===== src/rtl/onehot_match_decoder_if.sv =====
// Branch-match stream bus: flag beats in, decoded winner and class out.
// master drives beats and out_ready; slave is the decoder.
interface onehot_match_decoder_if #(
   parameter int N     = 4,
   parameter int IDX_W = $clog2(N)
);
   logic             in_valid;
   logic             in_ready;
   logic [N-1:0]     in_flags;
   logic             mode;
   logic             out_valid;
   logic             out_ready;
   logic [IDX_W-1:0] out_idx;
   logic             out_none;
   logic             out_multi;
   logic             out_viol;

   modport master (
      output in_valid, in_flags, mode, out_ready,
      input  in_ready, out_valid, out_idx, out_none, out_multi, out_viol
   );

   modport slave (
      input  in_valid, in_flags, mode, out_ready,
      output in_ready, out_valid, out_idx, out_none, out_multi, out_viol
   );
endinterface


===== src/rtl/onehot_match_decoder.sv =====
// First-match branch decoder with unique/unique0 checking and saturating stats.
// Latency 1 through a single full-throughput output register; stalls on backpressure or in HALT.
module onehot_match_decoder #(
   parameter int N           = 4,
   parameter int IDX_W       = $clog2(N),
   parameter int CNT_W       = 8,
   parameter bit HALT_ON_ERR = 1'b1
) (
   input  logic             clk,
   input  logic             rst_n,
   onehot_match_decoder_if.slave bus,
   output logic             err_flag,
   output logic             halted,
   input  logic             err_clr,
   input  logic             cnt_clr,
   output logic [CNT_W-1:0] cnt_ok,
   output logic [CNT_W-1:0] cnt_none,
   output logic [CNT_W-1:0] cnt_multi
);
   typedef enum logic {RUN, HALT} state_t;

   state_t           state_q, state_d;
   logic             err_d;
   logic             out_valid_q;
   logic [IDX_W-1:0] out_idx_q;
   logic             out_none_q, out_multi_q, out_viol_q;

   logic             accept;
   logic             is_none, is_multi, is_viol;
   logic [IDX_W-1:0] first_idx;

   assign bus.in_ready  = (state_q == RUN) && (!out_valid_q || bus.out_ready);
   assign accept        = bus.in_valid && bus.in_ready;
   assign bus.out_valid = out_valid_q;
   assign bus.out_idx   = out_idx_q;
   assign bus.out_none  = out_none_q;
   assign bus.out_multi = out_multi_q;
   assign bus.out_viol  = out_viol_q;
   assign halted        = (state_q == HALT);

   // Clearing the lowest set bit leaves something behind only if two or more were set.
   assign is_none  = ~|bus.in_flags;
   assign is_multi = |(bus.in_flags & (bus.in_flags - N'(1)));
   assign is_viol  = is_multi || (is_none && !bus.mode);

   always_comb begin
      first_idx = '0;
      for (int i = N - 1; i >= 0; i--) begin
         if (bus.in_flags[i]) first_idx = IDX_W'(i);
      end
   end

   // Clear applies before the increment so a same-cycle beat is still counted.
   function automatic logic [CNT_W-1:0] bump(input logic [CNT_W-1:0] cur,
                                             input logic clr, input logic inc);
      logic [CNT_W-1:0] base;
      base = clr ? '0 : cur;
      if (inc && (base != '1)) base = base + CNT_W'(1);
      return base;
   endfunction

   always_comb begin
      state_d = state_q;
      err_d   = err_flag;
      case (state_q)
         RUN: begin
            if (accept && is_viol) begin
               err_d = 1'b1;
               if (HALT_ON_ERR) state_d = HALT;
            end else if (err_clr) begin
               err_d = 1'b0;
            end
         end
         HALT: begin
            if (err_clr) begin
               state_d = RUN;
               err_d   = 1'b0;
            end
         end
         default: state_d = RUN;
      endcase
   end

   always_ff @(posedge clk) begin
      if (!rst_n) begin
         state_q   <= RUN;
         err_flag  <= 1'b0;
         cnt_ok    <= '0;
         cnt_none  <= '0;
         cnt_multi <= '0;
      end else begin
         state_q   <= state_d;
         err_flag  <= err_d;
         cnt_ok    <= bump(cnt_ok,    cnt_clr, accept && !is_none && !is_multi);
         cnt_none  <= bump(cnt_none,  cnt_clr, accept && is_none);
         cnt_multi <= bump(cnt_multi, cnt_clr, accept && is_multi);
      end
   end

   always_ff @(posedge clk) begin
      if (!rst_n) begin
         out_valid_q <= 1'b0;
         out_idx_q   <= '0;
         out_none_q  <= 1'b0;
         out_multi_q <= 1'b0;
         out_viol_q  <= 1'b0;
      end else if (accept) begin
         out_valid_q <= 1'b1;
         out_idx_q   <= first_idx;
         out_none_q  <= is_none;
         out_multi_q <= is_multi;
         out_viol_q  <= is_viol;
      end else if (bus.out_ready) begin
         out_valid_q <= 1'b0;
      end
   end
endmodule


===== src/flat_wrapper.sv =====
// flat-port wrapper written by rule: the top's interface ports become plain ports
module onehot_match_decoder_flat 
#(
   parameter int N           = 4,
   parameter int IDX_W       = $clog2(N),
   parameter int CNT_W       = 8,
   parameter bit HALT_ON_ERR = 1'b1
)
  (clk, rst_n, err_flag, halted, err_clr, cnt_clr, cnt_ok, cnt_none, cnt_multi, bus_in_valid, bus_in_flags, bus_mode, bus_out_ready, bus_in_ready, bus_out_valid, bus_out_idx, bus_out_none, bus_out_multi, bus_out_viol);
  onehot_match_decoder_if #(.N(N), .IDX_W(IDX_W)) bus_i ();
  input  logic clk;
  input  logic rst_n;
  output logic err_flag;
  output logic halted;
  input  logic err_clr;
  input  logic cnt_clr;
  output logic [CNT_W-1:0] cnt_ok;
  output logic [CNT_W-1:0] cnt_none;
  output logic [CNT_W-1:0] cnt_multi;
  input wire logic [$bits(bus_i.in_valid)-1:0] bus_in_valid;
  input wire logic [$bits(bus_i.in_flags)-1:0] bus_in_flags;
  input wire logic [$bits(bus_i.mode)-1:0] bus_mode;
  input wire logic [$bits(bus_i.out_ready)-1:0] bus_out_ready;
  output wire logic [$bits(bus_i.in_ready)-1:0] bus_in_ready;
  output wire logic [$bits(bus_i.out_valid)-1:0] bus_out_valid;
  output wire logic [$bits(bus_i.out_idx)-1:0] bus_out_idx;
  output wire logic [$bits(bus_i.out_none)-1:0] bus_out_none;
  output wire logic [$bits(bus_i.out_multi)-1:0] bus_out_multi;
  output wire logic [$bits(bus_i.out_viol)-1:0] bus_out_viol;
  assign bus_i.in_valid = bus_in_valid;
  assign bus_i.in_flags = bus_in_flags;
  assign bus_i.mode = bus_mode;
  assign bus_i.out_ready = bus_out_ready;
  assign bus_in_ready = bus_i.in_ready;
  assign bus_out_valid = bus_i.out_valid;
  assign bus_out_idx = bus_i.out_idx;
  assign bus_out_none = bus_i.out_none;
  assign bus_out_multi = bus_i.out_multi;
  assign bus_out_viol = bus_i.out_viol;
  onehot_match_decoder #(.N(N), .IDX_W(IDX_W), .CNT_W(CNT_W), .HALT_ON_ERR(HALT_ON_ERR)) u_core (.clk(clk), .rst_n(rst_n), .bus(bus_i), .err_flag(err_flag), .halted(halted), .err_clr(err_clr), .cnt_clr(cnt_clr), .cnt_ok(cnt_ok), .cnt_none(cnt_none), .cnt_multi(cnt_multi));
endmodule

===== config.mk =====
export PLATFORM = asap7
export DESIGN_NAME = onehot_match_decoder_flat
export DESIGN_NICKNAME = d
export VERILOG_FILES = /design/src/rtl/onehot_match_decoder_if.sv /design/src/rtl/onehot_match_decoder.sv /design/src/flat_wrapper.sv
export SDC_FILE = /design/constraint.sdc
export NUM_CORES = 1
export LEC_CHECK = 0
export ABC_AREA = 1
export BUFFER_PORTS_ARGS = -buffer_cell BUFx2_ASAP7_75t_R
export CAP_MARGIN = 20
export CORE_MARGIN = 1.5
export CORE_UTILIZATION = 25
export CORNER = BC
export DETAILED_ROUTE_END_ITERATION = 6
export PLACE_DENSITY_LB_ADDON = 0.05
export SLEW_MARGIN = 30
export SYNTH_ARGS = -nofsm -noshare
export SYNTH_HDL_FRONTEND = slang
export SYNTH_SLANG_ARGS = --single-unit

===== constraint.sdc =====
# times in ps, capacitances in fF
create_clock -name clk -period 220 [get_ports clk]
set_input_delay 11 -clock clk [delete_from_list [all_inputs] [get_ports clk]]
set_output_delay 11 -clock clk [all_outputs]
set_load 1 [all_outputs]

After elaboration in Yosys (flattened, before gate mapping)
Index checks and enable logic that the tools add are counted.

operators by class
  add/sub/neg operators = 4
  shifts and indexed selects = 0
  bitwise gates (word level) = 2
  mux-type cells = 18
  eq/ne operators = 3
  reduce and logical (&&, ||, !) cells = 20
  divide/modulo/power cells = 0
  order comparisons = 0
  $mul = 0

operator list
  operator                                          number
  two-way mux 8 bit                                 6
  adder 8 x 1 -> 8 bit, second input constant       3
  != test 8 bit, second input constant              3
  logical AND 1 bit                                 11
  two-way mux 2 bit                                 4
  OR reduction 4 bit                                2
  two-way mux 1 bit                                 6
  AND 4 bit                                         1
  zero test 1 bit                                   4
  one-hot mux 1 bit (2 select lines)                2
  subtractor 4 x 1 -> 4 bit, second input constant  1
  logical OR 1 bit                                  2
  nonzero test 2 bit                                1
  inverter 1 bit                                    1

word-level totals
  bits in writable memories = 0
  bits in registers = 32
  bits in read-only memories = 0
  logic and storage cells = 57
  output and inout port bits = 33
  memories kept = 0
  latch bits = 0
  input bits = 11

Depth between registers and ports, before layout
Gate-level depths: netlist of run 1.

  depth after elaboration = 8
  mapped depth = 10
  mapped depth without buffers = 9

Least setup slack after synthesis of run 1
OpenSTA, ideal clock, no wires.

  path type = register to register
  start point = register u_core.out_valid_q, in the netlist u_core.bus.out_valid
  end point = register u_core.cnt_ok[4]
  period minus slack after synthesis = 184.1 ps
  required time = 210.3 ps
  arrival = 174.4 ps
  setup time = 9.7 ps
  stages on the path, launching flop included = 9
  path buffers = 0
  setup slack = 35.9 ps
  path through = DFFHQNx1 > OAI21x1 > NOR2x2 > NAND2x1 > NOR2x2 > NAND2x2 > INVx5 > NOR2x1 > NOR2x2

between the ends
  word-level cells in the longest chain between the ends = 8

RTL lines
  item                            line                         text
  start: declaration              onehot_match_decoder.sv:24   logic out_valid_q;
  start signal: assignment        onehot_match_decoder.sv:102  out_valid_q <= 1'b0;
  start signal: assignment        onehot_match_decoder.sv:108  out_valid_q <= 1'b1;
  start signal: assignment        onehot_match_decoder.sv:114  out_valid_q <= 1'b0;
  zero test 1 bit                 onehot_match_decoder.sv:32   assign bus.in_ready = (state_q == RUN) && (!out_valid_q || bus.out_ready);
  logical OR 1 bit                onehot_match_decoder.sv:32
  logical AND 1 bit               onehot_match_decoder.sv:32
  logical AND 1 bit               onehot_match_decoder.sv:33   assign accept = bus.in_valid && bus.in_ready;
  logical AND 1 bit (2 in a row)  onehot_match_decoder.sv:94   cnt_ok <= bump(cnt_ok, cnt_clr, accept && !is_none && !is_multi);
  logical AND 1 bit               onehot_match_decoder.sv:58   if (inc && (base != '1)) base = base + CNT_W'(1);
  two-way mux 8 bit               onehot_match_decoder.sv:58
  end signal: assignment          onehot_match_decoder.sv:94
  end: declaration                onehot_match_decoder.sv:16   output logic [CNT_W-1:0] cnt_ok,

Every way passes these cells.
A chain may end at the register's enable or synchronous reset.

Worst setup path after layout of run 1
  start point = register u_core.out_valid_q, in the netlist u_core.bus.out_valid
  end point = register u_core.cnt_ok[1]

Same word-level chain as after synthesis.

==> results of run 1 <==
-- cell usage in the layout, fill, tap and decap left out, drive strengths merged --
cell type and instances:
NAND2 34, DFFHQN 32, AOI22 1, XNOR2 2, NOR2 58, OA21 4, OAI21 16, BUF 66
OR4 2, AOI21 19, AND4 1, NOR3 4, OA211 2, AND2 10, AO21 8, XOR2 4
NAND3 15, AND3 2, INV 66
-- report_power, final --
| group | internal, W | total, W | switching, W |
|---|---|---|---|
| Clock | 0.0000769 | 0.000158 | 0.0000812 |
| Combinational | 0.0000387 | 0.0000984 | 0.0000597 |
| Sequential | 0.000230 | 0.000237 | 0.00000641 |
| Total | 0.000346 | 0.000493 | 0.000147 |
-- routing by layer --
layer / routed length (um) / share of wire [%]
M7: 0 / 0
M6: 0 / 0
M5: 25 / 3.8
M4: 36 / 5.5
M3: 307 / 47
M2: 290 / 44
-- through the flow --
step / util, % / instance area, sq um
2_1_floorplan: - / 33.37
4_1_cts: 30.82 / 40.20
5_1_grt: 30.82 / 40.20
3_5_place_dp: 29.72 / 38.77
6_report: 30.82 / 40.20
3_3_place_gp: 29.72 / 38.77
-- cells by family after synthesis --
family | Yosys count
xor+xnor | 6
flops | 32
compound gates | 50
buf+inv | 72
simple gates | 126
-- final cells by class --
cell class | count | share of cell area, %
Clock buffer | 8 | 1.922
Inverter | 66 | 7.399
Multi-Input combinational cell | 182 | 50.63
Sequential cell | 32 | 23.21
Tap cell | 84 | 6.094
Timing Repair Buffer | 58 | 10.74
-- synth_stat cells (2+ instances only) --
library cell   n
AO21x1         8
NOR3x1         3
OAI21x1       16
NAND2x2        4
NAND3x1       14
XNOR2x2        2
AND2x2        10
DFFHQNx1      32
NAND2x1       30
AND3x1         2
OA211x2        2
AOI21x1       19
NOR2x1        43
INVx1         63
INVx2          2
OR4x1          2
NOR2x2        15
BUFx2          3
XOR2x2         4
OA21x2         4
-- final timing paths --
check | startpoint | endpoint | slack (ps)
setup / recovery | u_core.bus.out_valid | u_core.cnt_ok[1] | 26
hold / removal | bus_out_ready | u_core.bus.out_valid | 3
setup reg to reg | u_core.bus.out_valid | u_core.cnt_ok[1] | 26
hold reg to reg | u_core.bus.out_viol | u_core.bus.out_viol | 49
-- repair_timing --
| item | in CTS | in global routing |
|---|---|---|
| hold endpoints to repair | 11 | 0 |
| hold buffers | 9 | 0 |
| setup buffers | 0 | 0 |
-- sequential cells by signal, summed over array words and instances, names as in the netlist, 2 cells and up --
register and flops:
u_core.cnt_none 8, u_core.bus.out_idx 2, u_core.cnt_ok 8, u_core.cnt_multi 8
-- worst max-delay path: cells and delay by family (launching register included) --
| family | cells | cell delay [ps] |
|---|---|---|
| and+or+nand+nor | 6 | 112 |
| DFF | 1 | 45 |
| AOI/OAI and AO/OA | 1 | 20 |
| buffers and inverters | 1 | 11 |
==> flow_summary.json, run 1 <==
{
  "holdPathStages": 4,
  "globalRoutem2Util_pct": 9.179,
  "yosys.area_share.xor_xnor_pct": 2.883,
  "dieArea_sq_um": 211.8,
  "syn_to_final_growth_pct": 20.44,
  "busiest_layer": "M2",
  "dp_slack_ps": 13.40,
  "num_io_pins": 44,
  "grt_overflow": 0,
  "synthFlopType": "DFFHQNx1",
  "powerDensity_nw_per_um2": 12270,
  "setup_ws_ps": 26.01,
  "seq_area_sq_um": 9.331,
  "postSynthCellCount": 286,
  "rsz0062_at_grt": "no",
  "crit_fanout": 10,
  "start_kind": "register",
  "place_inst": 413,
  "max_slew_margin_pct": 63.70,
  "start_util_pct": 25.59,
  "synth-simple-area-share_pct": 41.42,
  "netlist_area_sq_um": 33.37,
  "core_area_sq_um": 130.4,
  "numPortBuffers": 43,
  "synth_comb_area_leader": "simple AND/OR/NAND/NOR gates",
  "cts_inserted_buffers": 5,
  "cp_cell_sequence": "OAI21x1, NOR2x2, NAND2x1, NOR2x2, NAND2x2, INVx5, NOR2x1, NOR2x2",
  "avgSynthCellArea_sq_um": 0.1167,
  "synth-adder-area-share_pct": 0,
  "ys_warn_count": 1,
  "final_nets": 356,
  "num_antenna_cells": 0,
  "ys_types": 28,
  "cap_violations": 0,
  "routedWlPerCell_um": 1.535,
  "crit_path_max_incr_delay_ps": 45,
  "worstMarginPinSlew_ps": 116.2,
  "final.setup.tns_ps": 0,
  "p_leak_nw": 22.94,
  "htreeDepth": 2,
  "fin_skew_ps": 2.306,
  "status": "finished clean",
  "grt_first_pass_wirelength_um": 1094,
  "path_clk_slew_ps": 15,
  "m3_usage_pct": 7.736,
  "worst_path_max_delay_cell": "DFFHQNx1",
  "reg2regPathDepth": 8,
  "drc": 0,
  "cts_tree": "done",
  "arrival_ps": 234,
  "root_buffer": "BUFx4",
  "place.gp.congestion": 0.4877,
  "ant_nets": 0,
  "die_x_um": 14.55,
  "drive_gt1_share_pct": 32.37,
  "max_freq_mhz": 5155,
  "setup_viol": 0,
  "endpoint_kind": "register",
  "clock_latency_ps": 42,
  "power_w": 0.0004932,
  "clock_path_buffers": 2,
  "final_cells": 430,
  "synth_top_area_share_pct": 27.96,
  "synth_area_leader_cell": "DFFHQNx1",
  "synth_compound_area_share_pct": 16.69,
  "vias_per_cell": 5.184,
  "wl_um": 660,
  "fp.dieH_um": 14.55,
  "synth_seq_cells": 32,
  "synth-async-reset-ratio_pct": 0,
  "fin_crit_ps": 194.0,
  "synth_area_leaders": "DFFHQNx1 (28%), NOR2x1 (11%), INVx1 (8.3%), NAND2x1 (7.9%), NAND3x1 (6.7%)",
  "required_ps": 260,
  "core.rowCount": 42,
  "peakVddDrop_mv": 2.633,
  "synth_fp_nets": 297,
  "multi_input_area_sq_um": 20.35,
  "fin_crit_sh_pct": 88.18,
  "hold_path.class": "in2reg",
  "detail_route.iter0.violations": 20,
  "cts.sinks": 32,
  "vias": 2229,
  "grtUsagem4_pct": 1.552,
  "fin_hold_ws_ps": 3.178,
  "cp_common_cell": "NOR2x2",
  "cts_resized": 0,
  "hpwl_um": 526.1,
  "fillers": 659,
  "grt_start_max_net_pins": 16,
  "finalHoldViolations": 0,
  "first_pass_iters": 2,
  "critical_path_class": "reg2reg",
  "yosysSeqAreaShare_pct": 27.96,
  "grt_pass1_vias": 2259,
  "grt_usage_pct": 4.092,
  "timing_max_transition_violations_final": 0
}
No activity file was read; power rests on OpenSTA's default activity.
==> run 2, diff against run 1 <==
--- a/config.mk
+++ b/config.mk
@@ -11,6 +11,7 @@
 export CORE_MARGIN = 1.5
 export CORE_UTILIZATION = 25
 export CORNER = BC
+export CTS_BUF_LIST = BUFx8_ASAP7_75t_R
 export DETAILED_ROUTE_END_ITERATION = 6
 export PLACE_DENSITY_LB_ADDON = 0.05
 export SLEW_MARGIN = 30
==> run 2 against run 1 <==
Net effect:
- register-to-register slack about the same
- sequential share of layout area about the same
- total power increased by 10%
- die area unchanged
- first-iteration DRC count increased by 35%
- critical path type unchanged
- hold slack improved by 0.11 ps
- sequential power about the same
- non-clock buffer count decreased by 4
- via count decreased by 0.94%
- final area increased by 0.18%
- clock skew decreased by 0.52 ps
==> flow_summary.json, run 2 (synthesis gave the netlist of run 1 again) <==
{
  "setup_viol": 0,
  "vias": 2208,
  "fp.dieH_um": 14.55,
  "pwr-share-comb_pct": 17.7,
  "clock_path_buffers": 2,
  "cts_inserted_buffers": 5,
  "max_slew_margin_pct": 63.70,
  "grt_pass1_vias": 2233,
  "fin_crit_ps": 194.4,
  "hold_path.class": "in2reg",
  "top_layer": "M5",
  "endpoint_kind": "register",
  "sw_frac_of_total_pct": 27.74,
  "start_util_pct": 25.59,
  "wl_um": 660,
  "grt_start_max_net_pins": 16,
  "numPortBuffers": 43,
  "wl_m3_um": 307,
  "core.rowCount": 42,
  "critPathTopFamily": "simple AND/OR/NAND/NOR gates",
  "clock_latency_ps": 36,
  "timing_max_transition_violations_final": 0,
  "die_x_um": 14.55,
  "worstMarginPinSlew_ps": 116.2,
  "core_area_sq_um": 130.4,
  "final.setup.tns_ps": 0,
  "netSwitchingPower_w": 0.0001512,
  "drc": 0,
  "num_antenna_cells": 0,
  "vias_per_cell": 5.183,
  "detail_route.iter0.violations": 27,
  "max_freq_mhz": 5145,
  "power_w": 0.0005449,
  "drive_gt1_share_pct": 30.99,
  "routedWlPerCell_um": 1.549,
  "cts.sinks": 32,
  "m2_length_um": 292,
  "peakVddDrop_mv": 3.329,
  "status": "finished clean",
  "cp_cell_sequence": "OAI21x1, NOR2x2, NAND2x1, NOR2x2, NAND2x2, INVx5, NOR2x1, NOR2x2",
  "root_buffer": "BUFx8",
  "cp_num_buf_inv": 1,
  "crit_path_max_incr_delay_ps": 44,
  "arrival_ps": 228,
  "final_common_cell": "INVx1",
  "dieArea_sq_um": 211.8,
  "rsz0062_at_grt": "no",
  "critical_path_class": "reg2reg",
  "htreeDepth": 2,
  "seqPwrFrac_pct": 43.6,
  "fin_skew_ps": 1.787,
  "hpwl_um": 526.1,
  "clkPwrFrac_pct": 38.7,
  "start_kind": "register",
  "grt_first_pass_wirelength_um": 1089,
  "final_nets": 352,
  "crit_fanout": 10,
  "grt_overflow": 0,
  "internal-power_w": 0.0003938,
  "syn_to_final_growth_pct": 20.66,
  "first_pass_iters": 2,
  "cp_common_cell": "NOR2x2",
  "worst_path_max_delay_cell": "DFFHQNx1",
  "mostFrequentLayoutCells": "INVx1 (65), BUFx2 (48), NOR2x1 (43)",
  "grt_usage_pct": 4.076,
  "path_clk_slew_ps": 11,
  "finalHoldViolations": 0,
  "route.m4.wl_um": 35,
  "p_leak_nw": 23.14,
  "powerDensity_nw_per_um2": 13530,
  "cap_violations": 0,
  "required_ps": 254,
  "place.gp.congestion": 0.4877,
  "fin_crit_sh_pct": 88.35,
  "ant_nets": 0,
  "cts_setup_buffers": 0,
  "cts_tree": "done",
  "reg_top3": "u_core.cnt_multi: 8 flops, u_core.cnt_none: 8 flops, u_core.cnt_ok: 8 flops",
  "num_io_pins": 44
}
-- run 2: final timing paths --
check                        start                     to  slack, ps  cells after the start
min                          rst_n    u_core.cnt_multi[4]          3                      3
max           u_core.bus.out_valid       u_core.cnt_ok[1]         26                      8
min reg2reg  u_core.bus.out_idx[0]  u_core.bus.out_idx[0]         48                      2
max reg2reg   u_core.bus.out_valid       u_core.cnt_ok[1]         26                      8
-- run 2: worst min-delay path, cell delays in order --
cell,delay (ps)
BUFx2,22
OAI21x1,8
NOR2x1,7
-- run 2: layout make-up --
cell class                 count  area, sq um
clock buffer                   6        1.050
clock inverter                 2      0.08748
fill                         661        90.16
inverter                      66        2.974
multi-input combinational    182        20.35
sequential                    32        9.331
tap                           84        2.449
timing repair buffer          54        4.024
-- run 2: through the flow --
stage	cell area (sq um)	worst slack, ps	hold slack, ps	cells	util, %
final	40.27	25.62	3.288	426	30.87
after global routing	40.27	16.26	3.108	426	30.87
after CTS	40.27	26.24	2.473	426	30.87
after detailed placement	38.77	13.40	33.76	413	29.72
after global placement	38.77	16.04	33.93	413	29.72
after floorplan	33.37	35.85	17.61	286	-
-- run 2: timing repair --
action / 4_1_cts / 5_1_grt
hold buffers: 5 / 0
resized for setup: 0 / 0
endpoints found under the hold margin: 5 / 0
-- run 2: per-layer routing --
| metal | global-route usage, % | vias up |
|---|---|---|
| M7 | 0 | - |
| M6 | 0 | 0 |
| M5 | 1.435 | 0 |
| M4 | 1.552 | 31 |
| M3 | 7.693 | 63 |
| M2 | 9.196 | 1141 |
| M1 | - | 973 |
-- run 2: power by group through the flow --
stage / registers, W / clock network (W) / logic, W
floorplan: 0.000244 / 0 / 0.0000740
global placement: 0.000245 / 0 / 0.0000965
detailed placement: 0.000244 / 0 / 0.0000962
CTS: 0.000238 / 0.000215 / 0.0000986
global route: 0.000238 / 0.000223 / 0.000103
finish: 0.000238 / 0.000211 / 0.0000965
==> run 3, diff against run 2 <==
--- a/config.mk
+++ b/config.mk
@@ -8,6 +8,7 @@
 export ABC_AREA = 1
 export BUFFER_PORTS_ARGS = -buffer_cell BUFx2_ASAP7_75t_R
 export CAP_MARGIN = 20
+export CORE_ASPECT_RATIO = 1.5
 export CORE_MARGIN = 1.5
 export CORE_UTILIZATION = 25
 export CORNER = BC
==> run 3 against run 2 <==
Net effect:
- routed wire length is 3.8% higher
- non-clock buffer count is 2 lower
- count of clock-buffer cells in the layout stayed put
- clock skew hardly changed
- first-iteration DRC count is 30% lower
- highest routed layer unchanged
- setup slack better by 1.0 ps
- maximum frequency is 0.54% higher
- hold slack worse by 0.95 ps
- critical path depth stayed put
==> flow_summary.json, run 3 (synthesis gave the netlist of run 1 again) <==
{
  "syn_to_final_growth_pct": 22.15,
  "final.setup.tns_ps": 0,
  "final_common_cell": "INVx1",
  "cts_inserted_buffers": 5,
  "place_inst": 429,
  "drive_gt1_share_pct": 31.18,
  "core.rowCount": 51,
  "drc": 0,
  "final_nets": 350,
  "worstMarginPinSlew_ps": 71.41,
  "fin_skew_ps": 1.785,
  "hold_path.class": "in2reg",
  "timing_max_transition_violations_final": 0,
  "required_ps": 253,
  "crit_path_max_incr_delay_ps": 44,
  "finalHoldViolations": 0,
  "powerDensity_nw_per_um2": 13360,
  "htreeDepth": 2,
  "reg_top3": "u_core.cnt_multi: 8 flops, u_core.cnt_none: 8 flops, u_core.cnt_ok: 8 flops",
  "start_kind": "register",
  "worst-path-stages": 8,
  "dieArea_sq_um": 213.2,
  "critical_path_class": "reg2reg",
  "fin_crit_ps": 193.3,
  "crit_fanout": 10,
  "grt_start_max_net_pins": 15,
  "setup_viol": 0,
  "grt_pass1_vias": 2312,
  "core_area_sq_um": 129.4,
  "rsz0062_at_grt": "no",
  "worst_path_max_delay_cell": "DFFHQNx1",
  "ant_nets": 0,
  "peakVddDrop_mv": 3.832,
  "die_x_um": 12.43,
  "holdPathStages": 4,
  "status": "finished clean",
  "fp.dieH_um": 17.15,
  "wl_um": 685,
  "grt_overflow": 0,
  "num_antenna_cells": 0,
  "vias_per_cell": 5.016,
  "max_freq_mhz": 5172,
  "cp_cell_sequence": "OAI21x1, NOR2x2, NAND2x1, NOR2x2, NAND2x2, INVx5, NOR2x1, NOR2x2",
  "hpwl_um": 565.9,
  "critPathTopFamily": "simple AND/OR/NAND/NOR gates",
  "path_clk_slew_ps": 11,
  "routedWlPerCell_um": 1.550,
  "num_io_pins": 44,
  "place.gp.congestion": 0.5017,
  "cp_common_cell": "NOR2x2",
  "cp_num_buf_inv": 1,
  "grt_first_pass_wirelength_um": 1136,
  "cts.sinks": 32,
  "arrival_ps": 227,
  "fillers": 694,
  "cap_violations": 0,
  "vias": 2217,
  "reg2regPathDepth": 8,
  "numPortBuffers": 43,
  "start_util_pct": 25.79,
  "endpoint_kind": "register",
  "p_leak_nw": 23.17,
  "detail_route.iter0.violations": 19,
  "grt_usage_pct": 4.198,
  "fin_crit_sh_pct": 87.88,
  "mostFrequentLayoutCells": "INVx1 (63), BUFx2 (48), NOR2x1 (43)",
  "clock_latency_ps": 36,
  "max_slew_margin_pct": 77.69,
  "cts_resized": 0,
  "first_pass_iters": 3,
  "clock_path_buffers": 2,
  "root_buffer": "BUFx8",
  "cts_tree": "done",
  "final_cells": 442
}
## run 3: per-stage QoR
stage	instance area [sq um]	util [%]	hold WS, ps	worst slack, ps	total power [W]
final	40.77	31.51	2.335	26.66	0.0005446
after global routing	40.77	31.51	1.651	15.85	0.0005651
after CTS	40.77	31.51	1.339	25.02	0.0005551
after detailed placement	39.23	30.32	34.71	20.81	0.0003407
after global placement	39.23	30.32	34.55	23.73	0.0003412
after floorplan	33.37	-	17.61	35.85	0.0003176
## run 3: timing repair
item | 4_1_cts | 5_1_grt
endpoints found under the hold margin | 5 | 0
setup endpoints to repair | 0 | 0
setup buffers | 0 | 0
hold buffers | 5 | 0
## run 3: worst paths after layout
| kind | from | end | slack (ps) |
|---|---|---|---|
| max | u_core.bus.out_valid | u_core.cnt_ok[1] | 27 |
| min | bus_in_flags[1] | u_core.bus.out_idx[0] | 2 |
| max reg2reg | u_core.bus.out_valid | u_core.cnt_ok[1] | 27 |
| min reg2reg | u_core.bus.out_idx[0] | u_core.bus.out_idx[0] | 47 |
## run 3: area by class of cell
| cell class | instances | area, sq um | share of cell area (%) |
|---|---|---|---|
| multi-input combinational | 182 | 20.35 | 49.93 |
| sequential | 32 | 9.331 | 22.89 |
| timing repair buffer | 52 | 3.966 | 9.728 |
| inverter | 66 | 2.974 | 7.296 |
| tap | 102 | 2.974 | 7.296 |
| clock buffer | 6 | 1.050 | 2.575 |
| clock inverter | 2 | 0.1166 | 0.2861 |
## run 3: worst register-to-register path: stages, from the launching register on
cell      delay, ps
DFFHQNx1         44
OAI21x1          20
NOR2x2           21
NAND2x1          21
NOR2x2           18
NAND2x2          31
INVx5            12
NOR2x1           13
NOR2x2            9
## run 3: power breakdown
part	leakage (nW)	switching, W	internal (W)
Clock	0.978	0.0000846	0.000126
Combinational	16.9	0.0000596	0.0000369
Sequential	5.24	0.00000633	0.000231
Total	23.2	0.000150	0.000394
## run 3: layer usage
metal  track usage, %  vias to the layer above  wire length [um]
M7                  0                        -                 0
M6                  0                        0                 0
M5              1.693                        0                31
M4              1.326                       32                28
M3              9.187                       62               379
M2              8.022                     1153               245
M1                  -                      970                 -
